This run uses the ASAP7 PDK with modified .lib files. The gates' delay, capacitance and power values were changed, so the results differ from those of the original ASAP7. The other PDK files (.lef, .gds, wire RC) are unchanged.

==> config.mk <==
export PLATFORM = asap7
export DESIGN_NAME = serial_sub
export DESIGN_NICKNAME = d
export VERILOG_FILES = /design/src/rtl/serial_sub.sv
export SDC_FILE = /design/constraint.sdc
export NUM_CORES = 1
export LEC_CHECK = 0
export ABC_CLOCK_PERIOD_IN_PS = 170
export BC_NLDM_LIB_FILES = /design/modified/asap7sc7p5t_AO_RVT_FF_nldm_211120.lib /design/modified/asap7sc7p5t_INVBUF_RVT_FF_nldm_220122.lib /design/modified/asap7sc7p5t_OA_RVT_FF_nldm_211120.lib /design/modified/asap7sc7p5t_SIMPLE_RVT_FF_nldm_211120.lib /design/modified/asap7sc7p5t_SEQ_RVT_FF_nldm_220123.lib
export CAP_MARGIN = 20
export CELL_PAD_IN_SITES_DETAIL_PLACEMENT = 0
export CELL_PAD_IN_SITES_GLOBAL_PLACEMENT = 1
export CORE_UTILIZATION = 45
export CORNER = BC
export CTS_BUF_LIST = BUFx8_ASAP7_75t_R BUFx16f_ASAP7_75t_R
export DETAILED_ROUTE_END_ITERATION = 12
export DONT_BUFFER_PORTS = 1
export PLACE_DENSITY = 0.73
export SLEW_MARGIN = 20
export SYNTH_ARGS = -nofsm -noshare
export SYNTH_HDL_FRONTEND = slang
export SYNTH_SLANG_ARGS = --single-unit
==> constraint.sdc <==
# times in ps, capacitances in fF
create_clock -name clk -period 170 [get_ports clk]
set_input_delay 25.5 -clock clk [delete_from_list [all_inputs] [get_ports clk]]
set_output_delay 25.5 -clock clk [all_outputs]
set_load 10 [all_outputs]
==> src/rtl/serial_sub.sv <==
// Bit-serial subtractor: out = a - b - bin, one bit per clock, LSB first.
// Operands are captured on the accepting edge; out/bout update only on completion.
module serial_sub #(
    parameter int WIDTH = 8
) (
    input  logic             clk,
    input  logic             rst,
    input  logic             start,
    input  logic [WIDTH-1:0] a,
    input  logic [WIDTH-1:0] b,
    input  logic             bin,
    output logic [WIDTH-1:0] out,
    output logic             bout,
    output logic             busy,
    output logic             done
);
    localparam int CW = (WIDTH > 1) ? $clog2(WIDTH) : 1;

    typedef enum logic [1:0] {
        IDLE  = 2'd0,
        SHIFT = 2'd1,
        DONE  = 2'd2
    } state_t;

    state_t state_reg, state_next;

    logic [WIDTH-1:0] sa_reg, sb_reg, sr_reg;
    logic             br_reg;
    logic [CW-1:0]    cnt_reg;
    logic             d, br_next, last_step;

    // One full-subtractor bit slice on the LSBs of the shifting operands.
    always_comb begin
        d         = sa_reg[0] ^ sb_reg[0] ^ br_reg;
        br_next   = (~sa_reg[0] & sb_reg[0]) | (~(sa_reg[0] ^ sb_reg[0]) & br_reg);
        last_step = (cnt_reg == CW'(WIDTH - 1));
    end

    always_ff @(posedge clk or posedge rst) begin
        if (rst) begin
            state_reg <= IDLE;
        end else begin
            state_reg <= state_next;
        end
    end

    always_comb begin
        state_next = state_reg;
        case (state_reg)
            IDLE:    if (start) state_next = SHIFT;
            SHIFT:   if (last_step) state_next = DONE;
            DONE:    state_next = IDLE;
            default: state_next = IDLE;
        endcase
    end

    always_comb begin
        busy = 1'b0;
        done = 1'b0;
        case (state_reg)
            SHIFT:   busy = 1'b1;
            DONE:    done = 1'b1;
            default: ;
        endcase
    end

    always_ff @(posedge clk or posedge rst) begin
        if (rst) begin
            sa_reg  <= '0;
            sb_reg  <= '0;
            sr_reg  <= '0;
            br_reg  <= 1'b0;
            cnt_reg <= '0;
            out     <= '0;
            bout    <= 1'b0;
        end else begin
            case (state_reg)
                IDLE: begin
                    if (start) begin
                        sa_reg  <= a;
                        sb_reg  <= b;
                        br_reg  <= bin;
                        cnt_reg <= '0;
                        sr_reg  <= '0;
                    end
                end
                SHIFT: begin
                    sa_reg  <= sa_reg >> 1;
                    sb_reg  <= sb_reg >> 1;
                    sr_reg  <= {d, sr_reg[WIDTH-1:1]};
                    br_reg  <= br_next;
                    cnt_reg <= cnt_reg + 1'b1;
                    // Results become visible only once the last bit is in.
                    if (last_step) begin
                        out  <= {d, sr_reg[WIDTH-1:1]};
                        bout <= br_next;
                    end
                end
                default: ;
            endcase
        end
    end
endmodule

==> asap7_excerpts/config.mk <==
# Excerpt of asap7/config.mk
# A value set with ?= is a default, which the design's own settings replace.
export DONT_USE_CELLS          = *x1p*_ASAP7* *xp*_ASAP7*
export DONT_USE_CELLS          += SDF* ICG*
export IO_PLACER_H             ?= M4
export IO_PLACER_V             ?= M5
export MIN_ROUTING_LAYER       ?= M2
export MIN_CLK_ROUTING_LAYER   ?= M4
export MAX_ROUTING_LAYER       ?= M7
==> asap7_excerpts/tech.lef <==
# Excerpt of asap7/lef/asap7_tech_1x_201209.lef
LAYER M2
  TYPE ROUTING ;
  DIRECTION HORIZONTAL ;
  WIDTH 0.018 ;
  PITCH 0.045 0.036 ;
END M2
LAYER M3
  TYPE ROUTING ;
  DIRECTION VERTICAL ;
  PITCH 0.036 ;
  WIDTH 0.018 ;
END M3
LAYER M4
  TYPE ROUTING ;
  DIRECTION HORIZONTAL ;
  PITCH 0.048 ;
  WIDTH 0.024 ;
END M4
LAYER M5
  TYPE ROUTING ;
  DIRECTION VERTICAL ;
  PITCH 0.048 ;
  WIDTH 0.024 ;
END M5
LAYER M6
  TYPE ROUTING ;
  DIRECTION HORIZONTAL ;
  PITCH 0.064 ;
  WIDTH 0.032 ;
END M6
LAYER M7
  TYPE ROUTING ;
  DIRECTION VERTICAL ;
  PITCH 0.064 ;
  WIDTH 0.032 ;
  TYPE ROUTING ;
  DIRECTION VERTICAL ;
END M7
# Excerpt of asap7/lef/asap7sc7p5t_28_R_1x_220121a.lef
SITE asap7sc7p5t
  CLASS CORE ;
  SIZE 0.054 BY 0.270 ;
END asap7sc7p5t
==> asap7_excerpts/setRC.tcl <==
# Excerpt of asap7/setRC.tcl
# kohm/um and fF/um, for estimates until the routed wires are extracted.
set_layer_rc -layer M2 -resistance 4.62311E-02 -capacitance 1.84542E-01
set_layer_rc -layer M3 -resistance 3.63251E-02 -capacitance 1.53955E-01
set_layer_rc -layer M4 -resistance 2.03083E-02 -capacitance 1.89434E-01
set_layer_rc -layer M5 -resistance 1.93005E-02 -capacitance 1.71593E-01
set_layer_rc -layer M6 -resistance 1.18619E-02 -capacitance 1.76146E-01
set_layer_rc -layer M7 -resistance 1.25311E-02 -capacitance 1.47030E-01
set_wire_rc -signal -resistance 3.23151E-02 -capacitance 1.73323E-01
set_wire_rc -clock -resistance 5.13971E-02 -capacitance 1.44549E-01
==> asap7_excerpts/modified/cells.lib <==
/* Modified .lib (not the original ASAP7 values) */
/* Excerpt of the modified library that the flow read. Cells: for some kinds of gate, the type with
   the most instances after synthesis (run 1). It also covers part of the worst setup path after
   synthesis (run 1). Some of that path's arcs have their delay table, with only the index points
   near the path's slews and loads. Further tables are examples, with their first few index points
   only. Units and nominal conditions, the same in each file, are given once. Other cells,
   attributes and tables are omitted. */
/* /design/modified/asap7sc7p5t_AO_RVT_FF_nldm_211120.lib (modified) */
library (asap7sc7p5t_AO_RVT_FF_nldm_211120) {
  delay_model : table_lookup;
  capacitive_load_unit (1,ff);
  leakage_power_unit : "1pW";
  time_unit : "1ps";
  voltage_unit : "1V";
  input_threshold_pct_fall : 50;
  input_threshold_pct_rise : 50;
  nom_voltage : 0.77;
  output_threshold_pct_fall : 50;
  output_threshold_pct_rise : 50;
  slew_lower_threshold_pct_fall : 10;
  slew_lower_threshold_pct_rise : 10;
  slew_upper_threshold_pct_fall : 90;
  slew_upper_threshold_pct_rise : 90;
  lu_table_template (delay_template_7x7_x1) {
    variable_1 : input_net_transition;
    variable_2 : total_output_net_capacitance;
  }
  power_lut_template (power_template_7x7_x1) {
    variable_1 : input_transition_time;
    variable_2 : total_output_net_capacitance;
  }
  cell (AOI21x1_ASAP7_75t_R) {
    area : 0.11664;
    leakage_power () {
      value : 60.5944;
    }
    pin (Y) {
      direction : output;
      function : "(!A1 * !B) + (!A2 * !B)";
      timing () {
        related_pin : "A1";
        timing_sense : negative_unate;
        timing_type : combinational;
        cell_rise (delay_template_7x7_x1) {
          index_1 ("5, 10, 20");
          index_2 ("0.36, 0.72");
          values ( \
            "7.04241, 8.26516", \
            "8.15185, 9.51118", \
            "9.66976, 11.235" \
          );
        }
      }
      internal_power () {
        related_pin : "B";
        when : "(!A1 * !A2)";
        rise_power (power_template_7x7_x1) {
          index_1 ("5, 10, 20");
          index_2 ("0.36, 0.72");
          values ( \
            "0.415744, 0.421865", \
            "0.408748, 0.412143", \
            "0.414181, 0.415396" \
          );
        }
      }
    }
    pin (A1) {
      direction : input;
      capacitance : 0.917445;
    }
    pin (A2) {
      direction : input;
      capacitance : 0.80643;
    }
    pin (B) {
      direction : input;
      capacitance : 0.918799;
    }
  }
}
/* /design/modified/asap7sc7p5t_INVBUF_RVT_FF_nldm_220122.lib (modified) */
library (asap7sc7p5t_INVBUF_RVT_FF_nldm_211120) {
  lu_table_template (delay_template_7x7_x1) {
    variable_1 : input_net_transition;
    variable_2 : total_output_net_capacitance;
  }
  cell (BUFx2_ASAP7_75t_R) {
    area : 0.0729;
    leakage_power () {
      value : 61.7548;
    }
    pin (Y) {
      direction : output;
      function : "A";
    }
    pin (A) {
      direction : input;
      capacitance : 0.634746;
    }
  }
  cell (BUFx6f_ASAP7_75t_R) {
    area : 0.1458;
    pin (Y) {
      direction : output;
      function : "A";
      timing () {
        related_pin : "A";
        timing_sense : positive_unate;
        timing_type : combinational;
        cell_fall (delay_template_7x7_x1) {
          index_1 ("10, 20, 40");
          index_2 ("5.76, 11.52, 23.04");
          values ( \
            "18.4304, 21.8264, 27.7944", \
            "22.2442, 25.5779, 31.5426", \
            "27.7857, 31.274, 37.3674" \
          );
        }
      }
    }
    pin (A) {
      direction : input;
      capacitance : 1.46648;
    }
  }
  cell (INVx1_ASAP7_75t_R) {
    area : 0.04374;
    leakage_power () {
      value : 18.9174;
    }
    pin (Y) {
      direction : output;
      function : "!A";
      timing () {
        related_pin : "A";
        timing_sense : negative_unate;
        timing_type : combinational;
        cell_rise (delay_template_7x7_x1) {
          index_1 ("5, 10");
          index_2 ("0.72, 1.44, 2.88");
          values ( \
            "4.22141, 5.82654, 8.96965", \
            "5.42272, 7.19338, 10.3223" \
          );
        }
      }
    }
    pin (A) {
      direction : input;
      capacitance : 0.581159;
    }
  }
}
/* /design/modified/asap7sc7p5t_OA_RVT_FF_nldm_211120.lib (modified) */
library (asap7sc7p5t_OA_RVT_FF_nldm_211120) {
  lu_table_template (delay_template_7x7_x1) {
    variable_1 : input_net_transition;
    variable_2 : total_output_net_capacitance;
  }
  power_lut_template (power_template_7x7_x1) {
    variable_1 : input_transition_time;
    variable_2 : total_output_net_capacitance;
  }
  cell (OA211x2_ASAP7_75t_R) {
    area : 0.11664;
    leakage_power () {
      value : 58.2311;
    }
    pin (Y) {
      direction : output;
      function : "(A1 * B * C) + (A2 * B * C)";
      internal_power () {
        related_pin : "C";
        when : "(!A1 * A2 * B)";
        rise_power (power_template_7x7_x1) {
          index_1 ("5, 10");
          index_2 ("1.44, 2.88, 5.76");
          values ( \
            "0.24429, 0.250676, 0.260505", \
            "0.242024, 0.248194, 0.258109" \
          );
        }
      }
    }
    pin (A1) {
      direction : input;
      capacitance : 0.459991;
    }
    pin (A2) {
      direction : input;
      capacitance : 0.484856;
    }
    pin (B) {
      direction : input;
      capacitance : 0.371464;
    }
    pin (C) {
      direction : input;
      capacitance : 0.380172;
    }
  }
  cell (OA21x2_ASAP7_75t_R) {
    area : 0.10206;
    pin (Y) {
      direction : output;
      function : "(A1 * B) + (A2 * B)";
      timing () {
        related_pin : "A2";
        timing_sense : positive_unate;
        timing_type : combinational;
        cell_rise (delay_template_7x7_x1) {
          index_1 ("5, 10, 20");
          index_2 ("1.44, 2.88, 5.76");
          values ( \
            "17.8007, 20.7718, 25.8859", \
            "19.4133, 22.384, 27.4923", \
            "22.603, 25.5659, 30.6766" \
          );
        }
      }
    }
    pin (A1) {
      direction : input;
      capacitance : 0.525603;
    }
    pin (A2) {
      direction : input;
      capacitance : 0.551216;
    }
    pin (B) {
      direction : input;
      capacitance : 0.540873;
    }
  }
}
/* /design/modified/asap7sc7p5t_SIMPLE_RVT_FF_nldm_211120.lib (modified) */
library (asap7sc7p5t_SIMPLE_RVT_FF_nldm_250407) {
  lu_table_template (delay_template_7x7) {
    variable_1 : input_net_transition;
    variable_2 : total_output_net_capacitance;
  }
  cell (AND2x2_ASAP7_75t_R) {
    area : 0.08748;
    cell_leakage_power : 38.3836;
    leakage_power () {
      value : 38.3836;
    }
    pin (Y) {
      direction : output;
      function : "(A * B)";
      timing () {
        related_pin : "A";
        timing_sense : positive_unate;
        timing_type : combinational;
        cell_rise (delay_template_7x7) {
          index_1 ("5, 10, 20");
          index_2 ("1.44, 2.88, 5.76");
          values ( \
            "11.5812, 13.5643, 16.9851", \
            "12.3543, 14.3354, 17.7517", \
            "13.7338, 15.7255, 19.1519" \
          );
        }
      }
    }
    pin (A) {
      direction : input;
      capacitance : 0.41849;
    }
    pin (B) {
      direction : input;
      capacitance : 0.426988;
    }
  }
  cell (FAx1_ASAP7_75t_R) {
    area : 0.20412;
    cell_leakage_power : 78.5322;
    leakage_power () {
      value : 78.5322;
    }
    pin (CON) {
      direction : output;
      function : "(!A * !B) + (!A * !CI) + (!B * !CI)";
      timing () {
        related_pin : "A";
        timing_sense : negative_unate;
        timing_type : combinational;
        cell_rise (delay_template_7x7) {
          index_1 ("5, 10, 20");
          index_2 ("0.72, 1.44, 2.88");
          values ( \
            "12.3606, 15.6869, 22.2664", \
            "13.5524, 16.8898, 23.4889", \
            "15.7325, 19.0698, 25.6854" \
          );
        }
      }
    }
    pin (SN) {
      direction : output;
      function : "(A * B * !CI) + (A * !B * CI) + (!A * B * CI) + (!A * !B * !CI)";
    }
    pin (A) {
      direction : input;
      capacitance : 1.63462;
    }
    pin (B) {
      direction : input;
      capacitance : 1.79358;
    }
    pin (CI) {
      direction : input;
      capacitance : 1.32103;
    }
  }
  cell (NAND2x1_ASAP7_75t_R) {
    area : 0.08748;
    cell_leakage_power : 30.6696;
    leakage_power () {
      value : 30.6696;
    }
    pin (Y) {
      direction : output;
      function : "(!A) + (!B)";
      timing () {
        related_pin : "A";
        timing_sense : negative_unate;
        timing_type : combinational;
        cell_rise (delay_template_7x7) {
          index_1 ("5, 10");
          index_2 ("0.72, 1.44");
          values ( \
            "7.52229, 9.46448", \
            "9.11216, 11.066" \
          );
        }
      }
    }
    pin (A) {
      direction : input;
      capacitance : 1.17609;
    }
    pin (B) {
      direction : input;
      capacitance : 1.1778;
    }
  }
  cell (NOR2x1_ASAP7_75t_R) {
    area : 0.08748;
    cell_leakage_power : 28.4412;
    leakage_power () {
      value : 28.4412;
    }
    pin (Y) {
      direction : output;
      function : "(!A * !B)";
    }
    pin (A) {
      direction : input;
      capacitance : 0.980496;
    }
    pin (B) {
      direction : input;
      capacitance : 0.993771;
    }
  }
  cell (NOR2x2_ASAP7_75t_R) {
    area : 0.1458;
    pin (Y) {
      direction : output;
      function : "(!A * !B)";
      timing () {
        related_pin : "B";
        timing_sense : negative_unate;
        timing_type : combinational;
        cell_rise (delay_template_7x7) {
          index_1 ("20, 40");
          index_2 ("5.76, 11.52");
          values ( \
            "12.9012, 18.7824", \
            "16.4892, 23.6438" \
          );
        }
      }
    }
    pin (A) {
      direction : input;
      capacitance : 1.89748;
    }
    pin (B) {
      direction : input;
      capacitance : 2.00392;
    }
  }
  cell (OR3x1_ASAP7_75t_R) {
    area : 0.08748;
    cell_leakage_power : 29.8507;
    leakage_power () {
      value : 29.8507;
    }
    pin (Y) {
      direction : output;
      function : "(A) + (B) + (C)";
    }
    pin (A) {
      direction : input;
      capacitance : 0.575252;
    }
    pin (B) {
      direction : input;
      capacitance : 0.539605;
    }
    pin (C) {
      direction : input;
      capacitance : 0.568716;
    }
  }
  cell (OR4x2_ASAP7_75t_R) {
    area : 0.11664;
    pin (Y) {
      direction : output;
      function : "(A) + (B) + (C) + (D)";
      timing () {
        related_pin : "C";
        timing_sense : positive_unate;
        timing_type : combinational;
        cell_fall (delay_template_7x7) {
          index_1 ("10, 20, 40");
          index_2 ("2.88, 5.76");
          values ( \
            "41.6759, 47.865", \
            "43.7151, 49.9042", \
            "47.7078, 53.9069" \
          );
        }
      }
    }
    pin (A) {
      direction : input;
      capacitance : 0.578119;
    }
    pin (B) {
      direction : input;
      capacitance : 0.540294;
    }
    pin (C) {
      direction : input;
      capacitance : 0.538281;
    }
    pin (D) {
      direction : input;
      capacitance : 0.554149;
    }
  }
  cell (TIEHIx1_ASAP7_75t_R) {
    area : 0.04374;
    cell_leakage_power : 0.579447;
    leakage_power () {
      value : 0.579447;
    }
    pin (H) {
      direction : output;
      function : "1";
    }
  }
}
/* /design/modified/asap7sc7p5t_SEQ_RVT_FF_nldm_220123.lib (modified) */
library (asap7sc7p5t_SEQ_RVT_FF_nldm_220123) {
  lu_table_template (delay_template_7x7) {
    variable_1 : input_net_transition;
    variable_2 : total_output_net_capacitance;
  }
  power_lut_template (passive_power_template_7x1) {
    variable_1 : input_transition_time;
  }
  cell (DFFASRHQNx1_ASAP7_75t_R) {
    area : 0.37908;
    leakage_power () {
      value : 70.5483;
    }
    pin (QN) {
      direction : output;
      function : "IQN";
      timing () {
        related_pin : "CLK";
        timing_sense : non_unate;
        timing_type : rising_edge;
        cell_fall (delay_template_7x7) {
          index_1 ("5, 10, 20");
          index_2 ("1.44, 2.88, 5.76");
          values ( \
            "32.3526, 37.4053, 45.1119", \
            "33.5823, 38.6356, 46.3399", \
            "35.8191, 40.8793, 48.584" \
          );
        }
      }
    }
    pin (CLK) {
      direction : input;
      capacitance : 0.437742;
      internal_power () {
        when : "(!D * !RESETN * !SETN * !QN)";
        rise_power (passive_power_template_7x1) {
          index_1 ("5, 10, 20");
          values ( \
            "0.25422, 0.250542, 0.246979" \
          );
        }
      }
    }
    pin (D) {
      direction : input;
      capacitance : 0.542383;
    }
    pin (RESETN) {
      direction : input;
      capacitance : 0.698531;
    }
    pin (SETN) {
      direction : input;
      capacitance : 1.01308;
    }
    ff (IQN,IQNN) {
      clear : "!SETN";
      clocked_on : "CLK";
      next_state : "!D";
      preset : "!RESETN";
    }
  }
}
# results with the modified .lib
[Yosys cells after proc, flatten, opt, wreduce, memory -nomap -nowiden]
Index checks and enable logic that the tools add are counted.
Storage, ports and cells
  register bits: 39
  bits of input ports: 20
  output and inout port bits: 11
  logic and storage cells: 41
Cells by class
  add/subtract/negate cells: 1
  equality and inequality tests: 5
  mux-type cells: 15
  bitwise operators: 7
  reduce and logical (&&, ||, !) cells: 5
Operator list (number)
  $pmux W8 S2: 3
  $mux W8: 3
  $pmux W3 S2: 1
  $reduce_and A2 Y1: 3
  $mux W2: 2
  $ne A2 B2 Y1 const B: 2
  $pmux W2 S2: 1
  $add A3 B1 Y3 const B: 1
  $eq A3 B3 Y1 const B: 1
  $mux W1: 3
  $mux W3: 1
  $and A1 B1 Y1: 2
  $eq A2 B1 Y1 const B: 1
  $eq A2 B2 Y1 const B: 1
  $logic_not A2 Y1: 1
  $not A1 Y1: 2
  $pmux W1 S2: 1
  $reduce_bool A2 Y1: 1
  $xor A1 B1 Y1: 2
  $or A1 B1 Y1: 1

[Longest topological paths before layout]
Gate-level depths: netlist (run 1).
  depth in word-level cells: 5
  gate-level depth with buffers: 6
  depth with buffers taken out: 5

[Least setup slack after synthesis (run 1)]
OpenSTA, ideal clock, no wires.
  kind: reg2reg
  start point: register state_reg[0]
  end point: register bout
  library setup time: 11.9 ps
  arrival time: 155.0 ps
  data required time: 158.1 ps
  slack: 3.1 ps
  cell stages (with the launch flop): 6
  path buffers: 2
  period minus slack after synthesis: 166.9 ps
  path through: DFFASRHQNx1 > BUFx6f > OR4x2 > NOR2x2 > BUFx12f > OA21x2
On the way
  word-level cells in the longest chain between the ends: 2
RTL lines
  start, declared: line 25  | state_t state_reg, state_next;
  start signal, assigned: line 43  | state_reg <= state_next;
  $eq A2 B1 Y1: line 77  | case (state_reg)
  $reduce_and A2 Y1 (no source line)
  end signal, assigned: line 96  | bout <= br_next;
  end, declared: line 13  | output logic bout,
No other way between the ends.
A chain may end at the register's enable or synchronous reset.

[Worst setup path in the final report (run 1)]
  start point: register state_reg[1]
  end point: output port done
On the way
  word-level cells in the longest chain between the ends: 2
RTL lines
  $eq A2 B2 Y1: line 60  | case (state_reg)
  $mux W1: line 60
  end, declared: line 15  | output logic done
No other way between the ends.

[Cells and area after synthesis (run 1), for the excerpt's cell types]
Cells by type
  DFFASRHQNx1: number 38, area 14.405 sq um
  INVx1: number 31, area 1.356 sq um
  OR3x1: number 17, area 1.487 sq um
  AOI21x1: number 15, area 1.750 sq um
  OA211x2: number 15, area 1.750 sq um
  OA21x2: number 15, area 1.531 sq um
  NAND2x1: number 8, area 0.700 sq um
  BUFx2: number 5, area 0.364 sq um
  BUFx6f: number 2, area 0.292 sq um
  AND2x2: number 2, area 0.175 sq um
  NOR2x1: number 2, area 0.175 sq um
  FAx1: number 1, area 0.204 sq um
  NOR2x2: number 1, area 0.146 sq um
  OR4x2: number 1, area 0.117 sq um
  TIEHIx1: number 1, area 0.044 sq um
  types not in the excerpt (11): number 24, area 2.756 sq um
  all cells: number 178, area 27.250 sq um

[Worst setup path after synthesis (run 1), arc by arc]
OpenSTA, ideal clock, no wires.
Launch
  kind: reg2reg
  clock arrival at the launching flip-flop: 0.0 ps
Arcs
  DFFASRHQNx1: timing arc CLK->QN, edges rise->fall, slew at the input 0.0 ps, load capacitance 2.04 fF, arc delay 33.2 ps, output arrival 33.2 ps
  BUFx6f: timing arc A->Y, edges fall->fall, slew at the input 17.9 ps, load capacitance 5.77 fF, arc delay 21.4 ps, output arrival 54.7 ps
  OR4x2: timing arc C->Y, edges fall->fall, slew at the input 10.6 ps, load capacitance 3.56 fF, arc delay 43.3 ps, output arrival 97.9 ps
  NOR2x2: timing arc B->Y, edges fall->rise, slew at the input 21.0 ps, load capacitance 11.09 fF, arc delay 18.6 ps, output arrival 116.5 ps
  BUFx12f: timing arc A->Y, edges rise->rise, slew at the input 29.1 ps, load capacitance 5.50 fF, arc delay 21.2 ps, output arrival 137.7 ps
  OA21x2: timing arc A2->Y, edges rise->rise, slew at the input 9.3 ps, load capacitance 0.54 fF, arc delay 17.3 ps, output arrival 155.0 ps
End of the path
  arrival time: 155.0 ps
  data required time: 158.1 ps
  slack: 3.1 ps

# results with the modified .lib
==> summary.md, run 1 <==
| Metric | Value |
|---|---|
| Post-layout min period | 168.8 ps |
| Critical Path Start Type | register |
| Port Buf Inserts | 0 |
| Residual DRC | 0 |
| Core Area | 58.38 um^2 |
| Die width | approximately 9.8 um |
| Clk_skew | 1.909 ps |
| Internal Power | roughly 1.1 mW |
| Nets | between 200 and 300 |
| FF+latch count, synth | 38 |
| Worst-Margin Slew | ~84 ps |
| Finished Layout Cells | just under 300 |
| Detail Route Antenna Nets | 0 |
| Setup Viol. Count Final | 0 |
| Overflow after GRT | 0 |
| Iteration-0 DRC Markers | 50 |
| Clk Tree Root Cell | BUFx8 |
| Hold slack | 0.6334 ps |
| HPWL Detailed | approximately 330 um |
| Logic gate share of total power | 0.552 |
| DR WL/cell | 1.655 um |
| Critical path class | register to output port |
| Area grow syn2layout | 20.44% |
| Max_slew headroom | 0.7363 |
| # rows | 28 |
| Hold/Removal Path Class | primary input to register |
| H-Tree Depth | 2 |
| Largest area contributor in the netlist | DFFASRHQNx1 |
| Worst-Skew Late Latency | ~45 ps |
| # clock sinks | 38 |
| PD cells | between 50000 and 60000 nW/um^2 |
| Final Hold Viols | 0 |
| Achievable clock frequency | approximately 5900 MHz |
| Maximum VDD drop | 0.01271 V |
| Initial DRT Pass Iterations | 4 |
| Nature of the critical path endpoint | output port |
| Proportion of layout cells with a drive suffix above 1 | 0.3038 |
| Gr usage total | 0.06350 |
| Final period util | 0.9929 |
| CTS tree | done |
| Slew Viols, Final | 0 |
| Net Sw Frac | 0.4157 |
| Pin count of the biggest net entering global routing | 23 |
| Status | complete, no violations |
| Post-Synthesis Cells | 178 |
| Sequential fraction of the synthesis area | 0.5286 |
| Worst Path Arrival | approximately 140 ps |
| Max Cap Viol | 0 |
| Clk buf depth | 2 |
| Vias per inst | 6.352 |
| Ant. Diodes | 0 |
| Final wirelength | 485 um |
| Req. time, crit path | roughly 140 ps |
| Mapped Area | 27.25 um^2 |
| Die Ht | 9.781 um |
| Via count | 1861 |
| Clock buffer count from CTS | 5 |
| Syn. warnings | 1 |
| Clk pwr share | 0.155 |
| Vias in the first global route | approximately 1700 |
| FILL cells | 309 |
| Psw | between 700 and 800 uW |
| Die Footprint | 95.67 um^2 |
| CP max FO | 21 |
| Post-Place Cells | 267 |
| Distinct cells, synth | 26 |
| Top cell type's share of synthesized area | 0.5286 |
| Syn_area_per_cell | 0.1531 um^2 |
| Routability cong. | 0.5095 |
| Effective utilization at floorplan | 0.4668 |
| RSZ-0062 raised after global routing | yes |
| Reg power frac | 0.292 |
| LEAKAGE | between 7 and 8 nW |
| Top post-synthesis cells by area | DFFASRHQNx1, AOI21x1, OA211x2 |
| Ports | 31 |
| First-pass GRT wire length | 784 um |
| Clock slew at reported path FFs | 14 ps |
==> routing by layer <==
layer  GRT usage  up-vias  wire (um)
M7             0        -          0
M6             0        0          1
M2        0.1492     1044        178
M3        0.1156      126        234
M5       0.02489        2         19
M1             -      667          -
M4       0.02430       22         52
==> stage by stage <==
step                  util  cell area (um^2)  power [mW]  setup TNS, ps  setup WS [ps]
floorplan                -             28.87       1.499              0          3.092
global placement    0.5137             29.99       1.525              0          13.05
detailed placement  0.5137             29.99       1.542              0          10.39
CTS                 0.5569             32.51       1.877         -3.325         -2.768
global route        0.5622             32.82       1.967         -6.864         -1.542
finish              0.5622             32.82       1.900              0          1.203
==> worst max-delay path: stages, from the launching register on <==
cell,delay (ps)
DFFASRHQNx1,47
INVx3,21
AND2x2,26
==> cells in the mapped netlist <==
cell type,number
OAI22x1,6
INVx1,31
OR3x1,17
OR2x2,1
DFFASRHQNx1,38
AND2x2,2
NAND2x2,1
FAx1,1
AO21x1,4
AO32x1,1
INVx2,1
BUFx6f,2
NOR2x2,1
OA211x2,15
OAI21x1,3
TIEHIx1,1
INVx3,1
NOR2x1,2
AOI21x1,15
BUFx3,3
BUFx12f,1
AND3x1,2
BUFx2,5
NAND2x1,8
OR4x2,1
OA21x2,15
==> layout make-up <==
cell class / count / area, um^2 / area share
Tie cell: 38 / 1.662 / 0.05064
Timing Repair Buffer: 24 / 2.187 / 0.06664
Tap cell: 56 / 1.633 / 0.04976
Inverter: 33 / 1.545 / 0.04709
Clock inverter: 2 / 0.1458 / 0.004442
Sequential cell: 38 / 14.41 / 0.4389
Multi-Input combinational cell: 95 / 10.13 / 0.3088
Clock buffer: 6 / 1.050 / 0.03199
Timing Repair inverter: 1 / 0.05832 / 0.001777
==> kinds of logic after synthesis <==
kind of cell | count (synthesis) | share of synthesized area
compound gates | 59 | 0.2467
buf+inv | 44 | 0.09791
flops | 38 | 0.5286
simple gates | 35 | 0.1177
fa+ha+maj | 1 | 0.007491
other cells | 1 | 0.001605
==> power groups by stage <==
| stage | Clock (mW) | Sequential (mW) | Combinational [mW] |
|---|---|---|---|
| after global routing | 0.306 | 0.567 | 1.09 |
| after global placement | 0 | 0.560 | 0.965 |
| final | 0.295 | 0.556 | 1.05 |
| after CTS | 0.299 | 0.555 | 1.02 |
| after detailed placement | 0 | 0.562 | 0.979 |
| after floorplan | 0 | 0.545 | 0.953 |
==> cells in the final DEF, fill, tap and decap left out, types with 7 or more instances in the layout <==
cell type    instances
INVx1               30
NAND2x1              8
OR3x1               17
OA21x2              15
DFFASRHQNx1         38
OA211x2             15
BUFx3                7
TIEHIx1             38
AOI21x1             15
BUFx2               14
==> path summary, 6_finish.rpt <==
kind	startpoint	end	slack [ps]	cells after the start
min reg2reg	br_reg$_DFFE_PP0P_	br_reg$_DFFE_PP0P_	33	1
min	start	sr_reg[7]$_DFFE_PP0P_	0.6	2
max	state_reg[1]$_DFFE_PP0P_	done	1	2
max reg2reg	state_reg[1]$_DFFE_PP0P_	sa_reg[3]$_DFFE_PP0P_	2	4
min in group asynchronous	rst	sb_reg[1]$_DFFE_PP0P_	3	2
max in group asynchronous	rst	sr_reg[2]$_DFFE_PP0P_	108	3
==> repair_timing <==
action	in CTS	in global routing
resized for setup	6	3
endpoints found under the hold margin	29	0
setup buffers	1	2
pin swaps	0	1
hold buffers	14	0
gates cloned	0	1
setup endpoints to repair	2	11
(Power assumes the default switching activity.)
==> inputs of run 2 (changes only) <==
--- a/config.mk
+++ b/config.mk
@@ -15,7 +15,7 @@
 export CTS_BUF_LIST = BUFx8_ASAP7_75t_R BUFx16f_ASAP7_75t_R
 export DETAILED_ROUTE_END_ITERATION = 12
 export DONT_BUFFER_PORTS = 1
-export PLACE_DENSITY = 0.73
+export PLACE_DENSITY_LB_ADDON = 0.1
 export SLEW_MARGIN = 20
 export SYNTH_ARGS = -nofsm -noshare
 export SYNTH_HDL_FRONTEND = slang
# results with the modified .lib
==> run 2 against run 1 <==
Compared with the run above: hold slack improved by 0.064 ps; utilization unchanged; count of clock-buffer cells in the layout unchanged; sequential cell count unchanged; first-iteration DRC count decreased by 24%; critical path depth increased by 2; combinational power about the same; sequential share of layout area unchanged; clock power about the same.
==> summary.md, run 2 (synthesis results as in run 1) <==
| Metric | Value |
|---|---|
| Final period util | 0.9960 |
| Hold/Removal Path Class | primary input to register |
| Finished Layout Cells | 292 |
| Via count | 1774 |
| CP max FO | 5 |
| GR Layer Usage M3 | 0.1323 |
| Routability cong. | 0.5096 |
| Proportion of layout cells with a drive suffix above 1 | 0.2966 |
| GRT M2 Usage | 0.1436 |
| Die Ht | 9.781 um |
| Vias in the first global route | between 1500 and 2000 |
| Die width | 9.781 um |
| Status | complete, no violations |
| Clk buf depth | 2 |
| Final Worst Setup Slack | 0.6883 ps |
| DR WL/cell | 1.613 um |
| CP top delay family | buffers and inverters |
| Clk Tree Root Cell | BUFx8 |
| Place WS | 18.48 ps |
| Initial DRT Pass Iterations | 2 |
| Worst Path Arrival | 144 ps |
| Placed instance area | around 30 um^2 |
| Setup Viol. Count Final | 0 |
| Nature of the critical path endpoint | output port |
| Critical-path top delay cell | DFFASRHQNx1 |
| Slew Viols, Final | 0 |
| Port Buf Inserts | 0 |
| Achievable clock frequency | 5906 MHz |
| Max Cap Viol | 0 |
| Iteration-0 DRC Markers | 38 |
| Pin count of the biggest net entering global routing | 24 |
| Clock slew at reported path FFs | 13 ps |
| CTS tree | done |
| Final wirelength | between 400 and 500 um |
| Effective utilization at floorplan | 0.4668 |
| LEAKAGE | 7.457 nW |
| First-pass GRT wire length | 818 um |
| Ports | 31 |
| H-Tree Depth | 2 |
| PD cells | 57720 nW/um^2 |
| Hold slack | 0.6969 ps |
| Vias per inst | between 6 and 7 |
| GR peak layer | M2 |
| Post-layout min period | 169.3 ps |
| Reg area | 14.41 um^2 |
| Finished Core Util | 0.5622 |
| Final Hold Viols | 0 |
| Buf/Inv on CP | 3 |
| Req. time, crit path | 145 ps |
| # clock sinks | 38 |
| Core Area | 58.38 um^2 |
| Multi-input logic area | between 10 and 15 um^2 |
| M4 Use GR | 0.02472 |
| Gr usage total | 0.06690 |
| Worst-Margin Slew | 75.55 ps |
| Maximum VDD drop | 0.01011 V |
| # rows | 28 |
| CP cell instances | BUFx3, NAND2x2, INVx4, BUFx12f |
| Fin area | 32.82 um^2 |
| Clock buffer count from CTS | 5 |
| Ant. Diodes | 0 |
| Detail Route Antenna Nets | 0 |
| Slowest cell delay on critical path | 36 ps |
| FILL cells | 310 |
| Nets | about 260 |
| HPWL Detailed | approximately 340 um |
| Critical Path Start Type | register |
| Critical path class | register to output port |
| Most frequent cells in the layout | DFFASRHQNx1, TIEHIx1, INVx1 |
| Max_slew headroom | 0.7639 |
| Clk_skew | 2.458 ps |
| Overflow after GRT | 0 |
| Worst-Skew Late Latency | 45 ps |
| RSZ-0062 raised after global routing | yes |
| Residual DRC | 0 |
| Area grow syn2layout | 20.44% |
| Die Footprint | 95.67 um^2 |
| Post-Place Cells | approximately 270 |
==> run 2: worst paths after layout <==
kind / startpoint / end / slack, ps / cells past startpoint
max: state_reg[1]$_DFFE_PP0P_ / busy / 0.7 / 4
min: a[0] / sa_reg[0]$_DFFE_PP0P_ / 0.7 / 3
max reg2reg: state_reg[1]$_DFFE_PP0P_ / sa_reg[5]$_DFFE_PP0P_ / 11 / 6
min reg2reg: sa_reg[2]$_DFFE_PP0P_ / sa_reg[2]$_DFFE_PP0P_ / 32 / 1
max in group asynchronous: rst / cnt_reg[1]$_DFFE_PP0P_ / 113 / 3
min in group asynchronous: rst / bout$_DFFE_PP0P_ / 3 / 2
==> run 2: area by class of cell <==
| class | instances | share of cell area |
|---|---|---|
| Sequential cell | 38 | 0.4389 |
| Multi-Input combinational cell | 95 | 0.3105 |
| Timing Repair Buffer | 24 | 0.06708 |
| Tie cell | 38 | 0.05064 |
| Tap cell | 56 | 0.04976 |
| Inverter | 33 | 0.04665 |
| Clock buffer | 6 | 0.03199 |
| Clock inverter | 2 | 0.004442 |
==> run 2: per-layer routing <==
layer | up-vias | routed length [um]
M7 | - | 0
M6 | 0 | 0
M5 | 0 | 21
M4 | 23 | 40
M3 | 96 | 229
M2 | 990 | 180
M1 | 665 | -
==> run 2: power breakdown <==
part / internal [mW] / switching, mW
clock network: 0.185 / 0.111
registers: 0.441 / 0.108
logic: 0.484 / 0.565
total: 1.11 / 0.784
==> run 2: metrics by stage <==
stage | power [mW] | setup TNS (ps)
4_1_cts | 1.904 | 0
3_3_place_gp | 1.537 | 0
6_report | 1.894 | 0
2_1_floorplan | 1.499 | 0
5_1_grt | 1.968 | -3.838
3_5_place_dp | 1.553 | 0
==> run 2: tightest hold or removal path, stage by stage <==
cell and delay [ps]:
INVx1 3, OA211x2 20, AOI21x1 6
==> run 2: what timing repair did <==
action	in CTS	in global routing
resized for setup	6	1
hold endpoints to repair	26	1
setup endpoints to repair	1	2
hold buffers	12	1
setup buffers	3	0
